### config.mk
export PLATFORM = asap7
export DESIGN_NAME = ex_wb_stage
export DESIGN_NICKNAME = d
export VERILOG_FILES = /design/src/rtl/ex_wb_stage.sv
export SDC_FILE = /design/constraint.sdc
export NUM_CORES = 1
export LEC_CHECK = 0
export BUFFER_PORTS_ARGS = -buffer_cell BUFx2_ASAP7_75t_R
export CAP_MARGIN = 30
export CORE_MARGIN = 0.5
export CORE_UTILIZATION = 55
export CORNER = BC
export CTS_CLUSTER_DIAMETER = 40
export CTS_CLUSTER_SIZE = 16
export DETAILED_ROUTE_END_ITERATION = 16
export GPL_TIMING_DRIVEN = 0
export HOLD_SLACK_MARGIN = 2.0
export PLACE_DENSITY = 0.84
export SLEW_MARGIN = 20
export SYNTH_ARGS = -nofsm -noshare
export SYNTH_HDL_FRONTEND = slang
export SYNTH_SLANG_ARGS = --single-unit
### constraint.sdc
# times in ps, capacitances in fF
create_clock -name clk -period 210 [get_ports clk]
set_input_delay 42 -clock clk [delete_from_list [all_inputs] [get_ports clk]]
set_output_delay 42 -clock clk [all_outputs]
set_load 1 [all_outputs]
### src/rtl/ex_wb_stage.sv
// Write-back stage: 2-entry in-order buffer draining EX results into the RF port and CPSR; `WB_FORWARD_EN adds a head/tail forward port.
// Latency: an entry accepted at edge N is on rf_* in cycle N+1 and commits at edge N+1 unless wb_stall.
// Backpressure: ex_ready drops only when both entries are held, decoded from registered state (no wb_stall path).
module ex_wb_stage #(
   parameter int DATA_W = 32,
   parameter int DEPTH  = 2
) (
   input  logic              clk,
   input  logic              rst_n,
   input  logic              ex_valid,
   output logic              ex_ready,
   input  logic [DATA_W:0]   ex_result,
   input  logic [2:0]        ex_dest_reg,
   input  logic              ex_reg_we,
   input  logic [3:0]        ex_flags,
   input  logic [3:0]        ex_flags_mask,
   input  logic              wb_stall,
   output logic              rf_we,
   output logic [2:0]        rf_waddr,
   output logic [DATA_W-1:0] rf_wdata,
   output logic [3:0]        cpsr,
   input  logic [3:0]        br_cond,
   output logic              br_taken,
   output logic              flags_pending,
   output logic              fwd_valid,
   output logic [2:0]        fwd_reg,
   output logic [DATA_W-1:0] fwd_data
);

   typedef struct packed {
      logic [DATA_W-1:0] data;
      logic [2:0]        dest;
      logic              reg_we;
      logic [3:0]        flags;
      logic [3:0]        mask;
   } entry_t;

   typedef enum logic [1:0] {EMPTY, ONE, FULL} state_t;

   localparam int unused_depth = DEPTH;

   state_t state;
   entry_t head;
   entry_t tail;
   entry_t in_ent;
   logic   head_vld;
   logic   push;
   logic   pop;
   logic   unused_carry;

   // The carry/overflow bit only feeds EX flag generation; it is never written back.
   assign unused_carry = ex_result[DATA_W];

   assign in_ent   = '{data: ex_result[DATA_W-1:0], dest: ex_dest_reg, reg_we: ex_reg_we,
                       flags: ex_flags, mask: ex_flags_mask};
   assign head_vld = (state != EMPTY);
   assign ex_ready = (state != FULL);
   assign push     = ex_valid & ex_ready;
   assign pop      = head_vld & ~wb_stall;

   always_ff @(posedge clk or negedge rst_n) begin
      if (!rst_n) begin
         state <= EMPTY;
         head  <= '0;
         tail  <= '0;
         cpsr  <= 4'b0000;
      end else begin
         case (state)
            EMPTY: begin
               if (push) begin
                  head  <= in_ent;
                  state <= ONE;
               end
            end
            ONE: begin
               if (push && pop) begin
                  head <= in_ent;
               end else if (push) begin
                  tail  <= in_ent;
                  state <= FULL;
               end else if (pop) begin
                  state <= EMPTY;
               end
            end
            FULL: begin
               if (pop) begin
                  head  <= tail;
                  state <= ONE;
               end
            end
            default: state <= EMPTY;
         endcase
         // Flags commit with the head entry so the CPSR is always precise.
         if (pop) begin
            cpsr <= (cpsr & ~head.mask) | (head.flags & head.mask);
         end
      end
   end

   assign rf_we         = pop & head.reg_we;
   assign rf_waddr      = head_vld ? head.dest : 3'd0;
   assign rf_wdata      = head_vld ? head.data : '0;
   assign flags_pending = (head_vld & (|head.mask)) | ((state == FULL) & (|tail.mask));

   always_comb begin
      logic n, c, z, v;
      n = cpsr[3];
      c = cpsr[2];
      z = cpsr[1];
      v = cpsr[0];
      br_taken = 1'b0;
      case (br_cond)
         4'b0000: br_taken = z;
         4'b0001: br_taken = ~z;
         4'b0010: br_taken = c;
         4'b0011: br_taken = ~c;
         4'b0100: br_taken = n;
         4'b0101: br_taken = ~n;
         4'b0110: br_taken = v;
         4'b0111: br_taken = ~v;
         4'b1000: br_taken = c & ~z;
         4'b1001: br_taken = ~(c & ~z);
         4'b1010: br_taken = (n == v);
         4'b1011: br_taken = (n != v);
         4'b1100: br_taken = ~z & (n == v);
         4'b1101: br_taken = ~(~z & (n == v));
         4'b1110: br_taken = 1'b1;
         default: br_taken = 1'b0;
      endcase
   end

`ifdef WB_FORWARD_EN
   logic tail_hit;
   // Youngest write to the head's register wins.
   assign tail_hit  = (state == FULL) & tail.reg_we & (tail.dest == head.dest);
   assign fwd_valid = head_vld & head.reg_we;
   assign fwd_reg   = fwd_valid ? head.dest : 3'd0;
   assign fwd_data  = !fwd_valid ? '0 : (tail_hit ? tail.data : head.data);
`else
   assign fwd_valid = 1'b0;
   assign fwd_reg   = 3'd0;
   assign fwd_data  = '0;
`endif

endmodule

# After elaboration in Yosys (flattened, before gate mapping)
# Cells that the tools add are included.
# totals
reg_bits	94
out_inout_bits	79
inputBits	53
word_cells	79
# op_classes
muxes	13
n_reduce_logical	10
bitwise	20
eq_ne	24
# op_table
cell	n
$mux 44	3
$pmux 44 s3	1
$mux 32	1
$eq 4x4->1 const B	7
$eq 4x3->1 const B	4
$pmux 1 s15	1
$mux 2	5
$ne 2x2->1 const B	5
$and 4x4->4	2
$eq 4x2->1 const B	2
$not 1->1	8
$reduce_and 4->1	2
$reduce_or 4->1	2
$and 1x1->1	7
$pmux 2 s3	1
$eq 4x1->1 const B	1
$logic_not 4->1	1
$not 4->4	1
$or 4x4->4	1
$mux 3	1
$ne 3x3->1 const B	1
$reduce_and 3->1	1
$reduce_bool 3->1	1
$eq 2x1->1 const B	1
7 further kinds	7

# Longest topological paths before layout
# Gate-level depths: netlist of run 1.
# logic_depth
ltp_word	6
ltp_mapped	7
depth_no_buf	5

# Least setup slack after synthesis of run 1
# Ideal clock, no wire load.
# synth_timing
path_kind	reg2out
start	reg cpsr[0]
end	out br_taken
setup_slack_ps	13.7
path_buffers	0
t_arrival_ps	154.3
required_time_ps	168.0
path_stages_with_launch	6
path_cell_list	DFFASRHQNx1 XNOR2x2 AND2x2 XNOR2x1 AO32x1 OR4x1
# synth_via
elab_chain_len	4
elab_cells_between_ends	6
cone_classes	eq/ne: 2; mux: 1; bitwise: 3
# synth_lines
element	line_no	source
start: declaration	21	output logic [3:0] cpsr,
start signal: assignment	95	cpsr <= (cpsr & ~head.mask) | (head.flags & head.mask);
$eq 1x1->1	123, 125, 126	
$and 1x1->1	125, 126	
$not 1->1	126	4'b1101: br_taken = ~(~z & (n == v));
$pmux 1 s15 (*)	112	case (br_cond)
end: declaration	23	output logic br_taken,
# Mark *: on every way between the ends. The rest lies on a longest branch, timed or not.

# Worst setup path in the final report of run 1
# layout_timing
start	reg cpsr[3]
end	out br_taken
# The elaborated chain is that of the path after synthesis.

==> results of run 1 <==
==> metal layers <==
layer | routed length [um] | GRT usage [%]
M4 | 161 | 2.93
M5 | 60 | 3.85
M2 | 491 | 25.0
M3 | 791 | 25.0
M6 | 0 | 0
M7 | 0 | 0
==> through the flow <==
step	setup slack [ps]	utilization (%)	TNS, ps	total power [uW]
2_1_floorplan	13.7	-	0	2030
3_3_place_gp	-9.32	67.9	-9.32	2250
3_5_place_dp	-12.7	68.4	-12.7	2270
4_1_cts	-48.6	73.4	-490	2840
5_1_grt	-51.9	75.4	-1065	3010
6_report	-46.6	75.4	-611	2920
==> power breakdown <==
part	switching [uW]	leakage [uW]	internal [uW]
combinational	557	0.0369	749
clock	208	0.00109	155
sequential	272	0.0108	981
==> state kept, by name, summed over array words and instances (netlist names) <==
register and flops:
head 44, tail 44, state 2, cpsr 4
==> synthesized netlist by cell type, drive strengths merged <==
cell type  count  area share [%]
NOR2         177              21
AO21         140              17
DFFASRHQN     94              48
BUF           71             8.2
INV           13            0.79
AND3           7            0.83
AND4           5            0.69
AND2           4            0.55
AOI21          4            0.63
OA211          4            0.63
NAND2          2            0.24
OR3            2            0.24
XNOR2          2            0.45
AO32           1            0.16
OA21           1            0.14
OAI22          1            0.20
OR2            1            0.12
OR4            1            0.14
TIEHI          1           0.059
TIELO          1           0.059
==> what timing repair did <==
item | CTS | global route
endpoints found under the hold margin | 25 | 0
endpoints found under the setup margin | 39 | 60
gates cloned | 3 | 6
hold buffers | 1 | 0
gates resized for setup | 97 | 40
setup buffers | 14 | 7
pin swaps | 6 | 21
==> area by class of cell <==
cell class,count,area (um^2)
tap,84,2.45
timing repair buffer,125,12.2
sequential,94,35.6
fill,626,32.2
tie,130,5.69
inverter,13,0.583
buffer,66,6.53
multi-input combinational,352,34.3
clock buffer,13,1.37
clock inverter,1,0.0729
==> cell usage in the layout, fill, tap and decap left out, drive strengths merged, types with 4 or more instances in the layout <==
| cell | n |
|---|---|
| AND3 | 7 |
| AND4 | 5 |
| TIEHI | 94 |
| NOR2 | 177 |
| AND2 | 4 |
| BUF | 204 |
| AOI21 | 4 |
| DFFASRHQN | 94 |
| TIELO | 36 |
| AO21 | 140 |
| OA211 | 4 |
| INV | 14 |
==> worst paths after layout <==
check,start,end,slack (ps),depth (start not counted)
worst max-delay path,cpsr[3],br_taken,-47,6
worst min-delay path,ex_flags[1],tail[5],5,2
worst max register to register,state[1],head[35],-5,10
worst min register to register,head[4],cpsr[0],40,1
max in group asynchronous,rst_n,tail[16],121,4
min in group asynchronous,rst_n,head[37],10,2
==> cell families after synthesis <==
family | after synthesis
compound gates | 151
other cells | 2
buf+inv | 84
xor+xnor | 2
flops | 94
simple gates | 199
==> critical path, delay by kind of cell (launching register included) <==
family	cells	cell delay, ps
AOI/OAI and AO/OA	1	22
buffers and inverters	1	13
and+or+nand+nor	2	38
xor gates and xnor gates	2	44
DFF	1	49
==> out/summary.txt, run 1 <==
Die height -> 12.6 um
Least-Margin Pin Slew -> 66.1 ps
Die ar. -> 159 um^2
Synth unique cells -> 28
Setup crit end kind -> primary output
Ports -> 132
XOR/XNOR Fraction of Synth Area -> 0.453%
Largest net degree at the start of global routing -> 36
Slew margin rel. -> 79.4%
Final hold vios -> 0
CP required -> 168 ps
P_leak -> 0.0488 uW
Dpl cells -> 839
Synthesis-to-finish area growth -> 33.4%
Largest family of logic cells by synthesized area -> simple AND/OR/NAND/NOR gates
Synth Register Bits -> 94
CP arrival -> 215 ps
Row count -> 42
Clock Tree Buf Depth -> 2
Tmin final -> 257 ps
Startpoint types -> flip-flop
Final wirelength -> 1.51 mm
Worst VDD drop -> 9.03 mV
Violated checks -> setup timing
Setup slack after layout -> -46.6 ps
Min-delay worst type -> in -> reg
Post-synthesis adder-cell area fraction -> 0%
Post-synthesis sequential area ratio -> 48.1%
Share of cells above drive strength 1 -> 35.0%
Vias -> 5529
Total track usage -> 11.6%
Instance area at placement -> 89.6 um^2
Fin crit share -> 122%
Pwr/cell area -> 29600 mW/mm^2
DRC -> 0
First DRT Iteration DRCs -> 77
DIE WIDTH -> 12.6 um
Hold_ws -> 5.40 ps
Yosys Warn Count -> 1
Simple-Gate Fraction of Synth Area -> 23.7%
Clock Sinks -> 94
Worst skew pair latency -> 48 ps
Slowest-stage cell, CP -> DFFASRHQNx1
Max-cap violations -> 0
Root buf cell -> BUFx4
Worst path cell trace -> XNOR2x2 > AND2x4 > XNOR2x1 > AO32x1 > OR4x1 > BUFx3
Post-Syn Instances -> 532
Total CTS buffers -> 9
Core footprint -> 131 um^2
Vias in the first global route -> 5238
HPWL after detailed placement -> 1.05 mm
CP max stage delay -> 49 ps
IO buf count -> 93
Achievable frequency -> 3.90 GHz
Diode count -> 0
Reg clk slew, reported paths -> 22 ps
Wirelength per Cell -> 1.71 um
Fin nets -> 844
H-tree levels -> 3
RSZ-0062 raised after global routing -> yes
Via/cell ratio -> 6.30
Syn Area/Cell -> 0.139 um^2
Initial core utilization -> 56.5%
Finished Cell Area -> 98.9 um^2
First-pass GRT wire length -> 2.43 mm
Compound-Gate Fraction of Synth Area -> 18.7%
Antenna Nets Post-Route -> 0
Final Setup Violations -> 69
Slew Viols, Final -> 0
Worst Skew -> 2.92 ps
Crit Path Class -> reg -> out
1st-pass router iterations -> 4
TritonCTS clock tree -> done
Cell Area, Synth -> 74.1 um^2
Status -> finished, violations left
Crit Path Max Fanout -> 3
Fin cells -> 878
GPL Wtd Cong -> 0.538
Grt ovf -> 0
No activity file was read; power rests on OpenSTA's default activity.
==> run 2, diff against run 1 <==
--- a/config.mk
+++ b/config.mk
@@ -5,6 +5,7 @@
 export SDC_FILE = /design/constraint.sdc
 export NUM_CORES = 1
 export LEC_CHECK = 0
+export ABC_AREA = 1
 export BUFFER_PORTS_ARGS = -buffer_cell BUFx2_ASAP7_75t_R
 export CAP_MARGIN = 30
 export CORE_MARGIN = 0.5
==> out/summary.txt, run 2 <==
Pwr/cell area -> 26400 mW/mm^2 (was 29600 mW/mm^2)
Biggest regs -> head x44, tail x44, cpsr x4 (unchanged)
DRC -> 0 (unchanged)
CP arrival -> 195 ps (was 215 ps)
Total track usage -> 12.1% (was 11.6%)
CP required -> 168 ps (about the same)
Clock Sinks -> 94 (unchanged)
Worst r2r src -> state[0] (was state[1])
Via/cell ratio -> 6.21 (was 6.30)
Least-Margin Pin Slew -> 46.4 ps (was 66.1 ps)
Status -> finished, violations left (unchanged)
Syn Area/Cell -> 0.135 um^2 (was 0.139 um^2)
Synth Flop Type -> DFFASRHQNx1 (unchanged)
Initial core utilization -> 55.5% (was 56.5%)
Setup slack after layout -> -26.8 ps (was -46.6 ps)
Final hold vios -> 0 (unchanged)
Grt ovf -> 0 (unchanged)
Flop2flop setup slack -> 5 ps (was -5 ps)
Hold Path Sink -> tail[22] (was tail[5])
Achievable frequency -> 4.22 GHz (was 3.90 GHz)
P_leak -> 0.0475 uW (was 0.0488 uW)
Final Setup Violations -> 37 (was 69)
WL M3 -> 835 um (was 791 um)
Count leader, synth -> NOR2x1 (unchanged)
Worst VDD drop -> 9.77 mV (was 9.03 mV)
Share of cells above drive strength 1 -> 31.7% (was 35.0%)
DIE WIDTH -> 12.7 um (was 12.6 um)
Total CTS buffers -> 9 (unchanged)
Hold_sp -> ex_result[10] (was ex_flags[1])
Final TNS setup -> -368 ps (was -611 ps)
Fin crit share -> 113% (was 122%)
Area contributors post-synth -> DFFASRHQNx1 (48%), NOR2x1 (22%), AO21x1 (16%) (was DFFASRHQNx1 (48%), NOR2x1 (21%), AO21x1 (14%))
Core footprint -> 135 um^2 (was 131 um^2)
RSZ-0062 raised after global routing -> yes (unchanged)
Hold depth -> 2 (unchanged)
Crit Path Class -> reg -> out (unchanged)
Synth unique cells -> 22 (was 28)
H-tree levels -> 3 (unchanged)
IO buf count -> 91 (was 93)
First DRT Iteration DRCs -> 124 (was 77)
Dpl ws -> 0.496 ps (was -12.7 ps)
GPL Wtd Cong -> 0.548 (was 0.538)
Synth Register Bits -> 94 (unchanged)
Commonest cells in the netlist -> NOR2x1 (185), AO21x1 (134), DFFASRHQNx1 (94), BUFx2 (64), INVx1 (20) (was NOR2x1 (177), AO21x1 (120), DFFASRHQNx1 (94), BUFx2 (54), AO21x2 (20))
Die height -> 12.7 um (was 12.6 um)
Root buf cell -> BUFx4 (unchanged)
Cell Area, Synth -> 74.8 um^2 (was 74.1 um^2)
Wire length on M4 -> 176 um (was 161 um)
Yosys top cell by area -> DFFASRHQNx1 (unchanged)
Ports -> 132 (unchanged)
Crit Path Max Fanout -> 3 (unchanged)
Antenna Nets Post-Route -> 0 (unchanged)
Row count -> 43 (was 42)
Tmin final -> 237 ps (was 257 ps)
Setup crit end kind -> primary output (unchanged)
1st-pass router iterations -> 3 (was 4)
WL M2 -> 487 um (was 491 um)
Largest net degree at the start of global routing -> 34 (was 36)
Vias -> 5612 (was 5529)
Die ar. -> 160 um^2 (was 159 um^2)
Asr flop ratio synth -> 100% (unchanged)
Worst skew pair latency -> 49 ps (was 48 ps)
Synthesis-to-finish area growth -> 31.9% (was 33.4%)
Wirelength per Cell -> 1.72 um (was 1.71 um)
Vias in the first global route -> 5602 (was 5238)
TritonCTS clock tree -> done (unchanged)
Worst Skew -> 2.61 ps (was 2.92 ps)
Reg clk slew, reported paths -> 21 ps (was 22 ps)
Diode count -> 0 (unchanged)
Reg-to-Reg End -> head[5] (was head[35])
Slew margin rel. -> 85.5% (was 79.4%)
Violated checks -> setup timing (unchanged)
Core Util, Final -> 73.2% (was 75.4%)
Fin nets -> 865 (was 844)
Min-delay worst type -> in -> reg (unchanged)
HPWL after detailed placement -> 1.11 mm (was 1.05 mm)
Final wirelength -> 1.55 mm (was 1.51 mm)
First-pass GRT wire length -> 2.53 mm (was 2.43 mm)
Slew Viols, Final -> 0 (unchanged)
Most common cell after layout, fill and taps aside -> NOR2x1 (unchanged)
Yosys Warn Count -> 1 (unchanged)
Startpoint types -> flip-flop (unchanged)
Commonest non-fill, non-tap cells in the layout -> NOR2x1 (149), AO21x1 (134), BUFx2 (117) (was NOR2x1 (137), AO21x1 (119), BUFx2 (105))
R2R depth -> 9 (was 10)
Finished Cell Area -> 98.6 um^2 (was 98.9 um^2)
Max-cap violations -> 0 (unchanged)
Post-synthesis sequential area ratio -> 47.7% (was 48.1%)
Clock Tree Buf Depth -> 2 (unchanged)
Instance area at placement -> 90.5 um^2 (was 89.6 um^2)
Yosys top cell area share -> 47.7% (was 48.1%)
Post-Syn Instances -> 554 (was 532)
==> run 2: changes by cell type in the layout (fill, tap and decap cells not counted), sizes merged, moves of 3 or more <==
cell   change
AND4       -4
NAND3      +3
NOR2       +8
OAI21      +4
BUF        -3
OA211      -4
AO21       -6
NAND2     +16
AND2       +5
AND3       -5
INV       +11
OA21       +4
==> run 2: kinds of logic (layout without fill, tap and decap cells) <==
kind of cell | Yosys count | after routing | synth area share, %
xor gates and xnor gates | 1 | 1 | 0.215
DFF | 94 | 94 | 47.7
buffers and inverters | 92 | 226 | 8.35
AOI/OAI and AO/OA | 147 | 147 | 17.7
and+or+nand+nor | 218 | 219 | 26.0
other | 2 | 130 | 0.117
==> run 2: power breakdown <==
part	internal (uW)	leakage [uW]	total (uW)	switching, uW
logic	574	0.0353	1060	481
clock network	175	0.00137	410	235
registers	906	0.0108	1140	230
==> run 2: metal layers <==
| metal | global-route usage (%) | up-vias | part of all wire [%] |
|---|---|---|---|
| M6 | 0 | 0 | 0 |
| M5 | 3.26 | 0 | 3.4 |
| M3 | 26.3 | 434 | 54 |
| M4 | 3.88 | 80 | 11 |
| M1 | - | 2114 | - |
| M7 | 0 | - | 0 |
| M2 | 25.8 | 2984 | 31 |
==> run 2: metrics by stage <==
step | hold WS, ps | total power, uW | cells
floorplan | 25.1 | 1800 | 682
global placement | 48.8 | 1980 | 859
detailed placement | 39.9 | 2000 | 862
CTS | 3.64 | 2530 | 895
global route | 2.01 | 2680 | 903
finish | 3.87 | 2600 | 903
==> run 2: worst max-delay path by stage <==
stage	to	slack, ps	cells past startpoint	startpoint
floorplan	head[19]	19	8	state[1]
global placement	head[25]	4	8	state[1]
detailed placement	head[26]	0.5	8	state[1]
CTS	br_taken	-26	7	cpsr[3]
global route	br_taken	-34	7	cpsr[3]
finish	br_taken	-27	7	cpsr[3]
==> run 2: final cells by class <==
| type | count | area (um^2) |
|---|---|---|
| fillers | 692 | 36.2 |
| tie cells | 130 | 5.69 |
| well taps | 86 | 2.51 |
| multi-input cells | 367 | 35.2 |
| flip-flops and latches | 94 | 35.6 |
| plain buffers | 70 | 5.88 |
| repair buffers | 119 | 11.0 |
| clock buffers | 12 | 1.40 |
| clock inverters | 4 | 0.350 |
| inverters | 21 | 0.962 |
==> run 2: worst max-delay path, stage by stage (launching register included) <==
cell         delay, ps
DFFASRHQNx1         49
XNOR2x2             31
NAND2x1             12
AND2x2              16
NOR2x1               9
NOR2x1               9
NAND2x1              6
BUFx3               13
==> run 2: repair_timing <==
action | CTS | global route
setup buffers | 12 | 5
cloned | 4 | 0
setup endpoints to repair | 49 | 46
hold buffers | 2 | 3
pin swaps | 2 | 5
endpoints found under the hold margin | 1 | 3
resized for setup | 79 | 28
==> run 3, diff against run 2 <==
--- a/config.mk
+++ b/config.mk
@@ -8,6 +8,7 @@
 export ABC_AREA = 1
 export BUFFER_PORTS_ARGS = -buffer_cell BUFx2_ASAP7_75t_R
 export CAP_MARGIN = 30
+export CORE_ASPECT_RATIO = 1.75
 export CORE_MARGIN = 0.5
 export CORE_UTILIZATION = 55
 export CORNER = BC
==> out/summary.txt, run 3 (synthesis gave the netlist of run 2 again) <==
CP max stage delay -> 51 ps (was 49 ps)
Final hold vios -> 0 (unchanged)
Pwr/cell area -> 26200 mW/mm^2 (was 26400 mW/mm^2)
Commonest non-fill, non-tap cells in the layout -> NOR2x1 (151), AO21x1 (134), BUFx2 (115) (was NOR2x1 (149), AO21x1 (134), BUFx2 (117))
Worst skew pair latency -> 48 ps (was 49 ps)
Initial core utilization -> 56.5% (was 55.5%)
M3 usage in global routing -> 27.4% (was 26.3%)
Slowest-stage cell, CP -> DFFASRHQNx1 (unchanged)
Antenna Nets Post-Route -> 0 (unchanged)
Fin crit share -> 113% (about the same)
Vias in the first global route -> 5440 (was 5602)
R2R depth -> 11 (was 9)
RSZ-0062 raised after global routing -> yes (unchanged)
Fin nets -> 866 (was 865)
Crit Path Max Fanout -> 3 (unchanged)
Max-cap violations -> 0 (unchanged)
Clock Tree Buf Depth -> 2 (unchanged)
Reg clk slew, reported paths -> 20 ps (was 21 ps)
First-pass GRT wire length -> 2.46 mm (was 2.53 mm)
Worst Skew -> 2.86 ps (was 2.61 ps)
Final wirelength -> 1.58 mm (was 1.55 mm)
Hold Path Sink -> tail[31] (was tail[22])
Root buf cell -> BUFx4 (unchanged)
Setup slack after layout -> -27.4 ps (was -26.8 ps)
Die ar. -> 161 um^2 (was 160 um^2)
Vias -> 5580 (was 5612)
M4 Use GR -> 2.43% (was 3.88%)
Final Setup Violations -> 37 (unchanged)
Worst path cell trace -> XNOR2x2 > NAND2x1 > AND2x2 > NOR2x1 > NOR2x1 > NAND2x1 > BUFx3 (unchanged)
CP top delay family -> simple AND/OR/NAND/NOR gates (unchanged)
Hold depth -> 2 (unchanged)
Share of cells above drive strength 1 -> 31.8% (was 31.7%)
TritonCTS clock tree -> done (unchanged)
H-tree levels -> 3 (unchanged)
Flop2flop setup slack -> 5 ps (about the same)
Slew margin rel. -> 73.7% (was 85.5%)
Achievable frequency -> 4.21 GHz (was 4.22 GHz)
Wirelength per Cell -> 1.70 um (was 1.72 um)
Worst VDD drop -> 7.71 mV (was 9.77 mV)
CP required -> 168 ps (about the same)
Final TNS setup -> -128 ps (was -368 ps)
DIE WIDTH -> 9.81 um (was 12.7 um)
Hold_ws -> 4.84 ps (was 3.87 ps)
Reg-to-Reg End -> head[3] (was head[5])
Total CTS buffers -> 9 (unchanged)
Grt ovf -> 0 (unchanged)
DRC -> 0 (unchanged)
Ports -> 132 (unchanged)
Row count -> 56 (was 43)
Status -> finished, violations left (unchanged)
Worst r2r src -> state[1] (was state[0])
Via/cell ratio -> 6.00 (was 6.21)
Biggest regs -> head x44, tail x44, cpsr x4 (unchanged)
Crit Path Class -> reg -> out (unchanged)
Fin cells -> 930 (was 903)
HPWL after detailed placement -> 1.16 mm (was 1.11 mm)
Hold_sp -> ex_result[19] (was ex_result[10])
M2 GRT Util -> 22.2% (was 25.8%)
Core footprint -> 132 um^2 (was 135 um^2)
CP arrival -> 195 ps (about the same)
Violated checks -> setup timing (unchanged)
Core Util, Final -> 75.2% (was 73.2%)
Die height -> 16.4 um (was 12.7 um)
IO buf count -> 91 (unchanged)
Synthesis-to-finish area growth -> 33.1% (was 31.9%)
Dpl cells -> 887 (was 862)
GPL Wtd Cong -> 0.557 (was 0.548)
Clock Sinks -> 94 (unchanged)
Most common cell after layout, fill and taps aside -> NOR2x1 (unchanged)
Setup crit end kind -> primary output (unchanged)
GR peak layer -> M3 (unchanged)
First DRT Iteration DRCs -> 96 (was 124)
Min-delay worst type -> in -> reg (unchanged)
Slew Viols, Final -> 0 (unchanged)
Tmin final -> 237 ps (about the same)
1st-pass router iterations -> 4 (was 3)
CP Buf/Inv Count -> 1 (unchanged)
Least-Margin Pin Slew -> 84.3 ps (was 46.4 ps)
P_leak -> 0.0478 uW (was 0.0475 uW)
Largest net degree at the start of global routing -> 35 (was 34)
Diode count -> 0 (unchanged)
Startpoint types -> flip-flop (unchanged)
Total track usage -> 11.9% (was 12.1%)
run 3: cell count changes in the layout (fill, tap and decap cells not counted), sizes merged:
cell / change
BUF: +3
INV: -2
run 3: timing repair:
| action | 4_1_cts | 5_1_grt |
|---|---|---|
| endpoints found under the hold margin | 10 | 0 |
| setup buffers | 12 | 10 |
| endpoints found under the setup margin | 49 | 75 |
| cloned | 0 | 5 |
| gates resized for setup | 17 | 99 |
| hold buffers | 1 | 0 |
| pin swaps | 2 | 5 |
run 3: power breakdown:
group | switching [uW] | total (uW) | internal (uW) | leakage (uW)
clock network | 222 | 402 | 180 | 0.00133
logic | 482 | 1060 | 579 | 0.0356
registers | 232 | 1140 | 907 | 0.0108
total | 936 | 2600 | 1670 | 0.0478
run 3: area by class of cell:
type / count / area [um^2]
flip-flops and latches: 94 / 35.6
multi-input cells: 367 / 35.1
fillers: 688 / 32.8
repair buffers: 120 / 10.9
plain buffers: 70 / 6.23
tie cells: 130 / 5.69
well taps: 112 / 3.27
clock buffers: 14 / 1.55
inverters: 21 / 0.991
clock inverters: 2 / 0.175
run 3: worst max-delay path by stage:
stage	cells after the start	endpoint	start	slack (ps)
floorplan	8	head[19]	state[1]	19
global placement	5	rf_wdata[12]	state[0]	0.3
detailed placement	8	head[22]	state[1]	-4
CTS	7	br_taken	cpsr[3]	-28
global route	7	br_taken	cpsr[3]	-34
finish	7	br_taken	cpsr[3]	-27
run 3: per-stage QoR:
stage / power, uW / instance area [um^2] / setup WS, ps
2_1_floorplan: 1800 / 80.4 / 19.4
3_3_place_gp: 1980 / 90.3 / 0.341
3_5_place_dp: 2000 / 90.9 / -3.67
4_1_cts: 2440 / 94.2 / -27.6
5_1_grt: 2670 / 99.5 / -33.8
6_report: 2600 / 99.5 / -27.4
run 3: routing by layer:
metal / wire length [um] / part of all wire [%] / up-vias
M6: 0 / 0 / 0
M4: 138 / 8.7 / 105
M7: 0 / 0 / -
M5: 89 / 5.6 / 0
M3: 905 / 57 / 417
M2: 445 / 28 / 2942
M1: - / - / 2116
run 3: worst register-to-register path: stages (launching register included):
cell         delay (ps)
DFFASRHQNx1          50
BUFx3                19
INVx3                 7
NAND2x2              11
BUFx6f               14
INVx3                 6
NAND2x2               8
AOI21x1              15
BUFx3                22
BUFx6f               19
NOR2x2                8
AO21x1               13
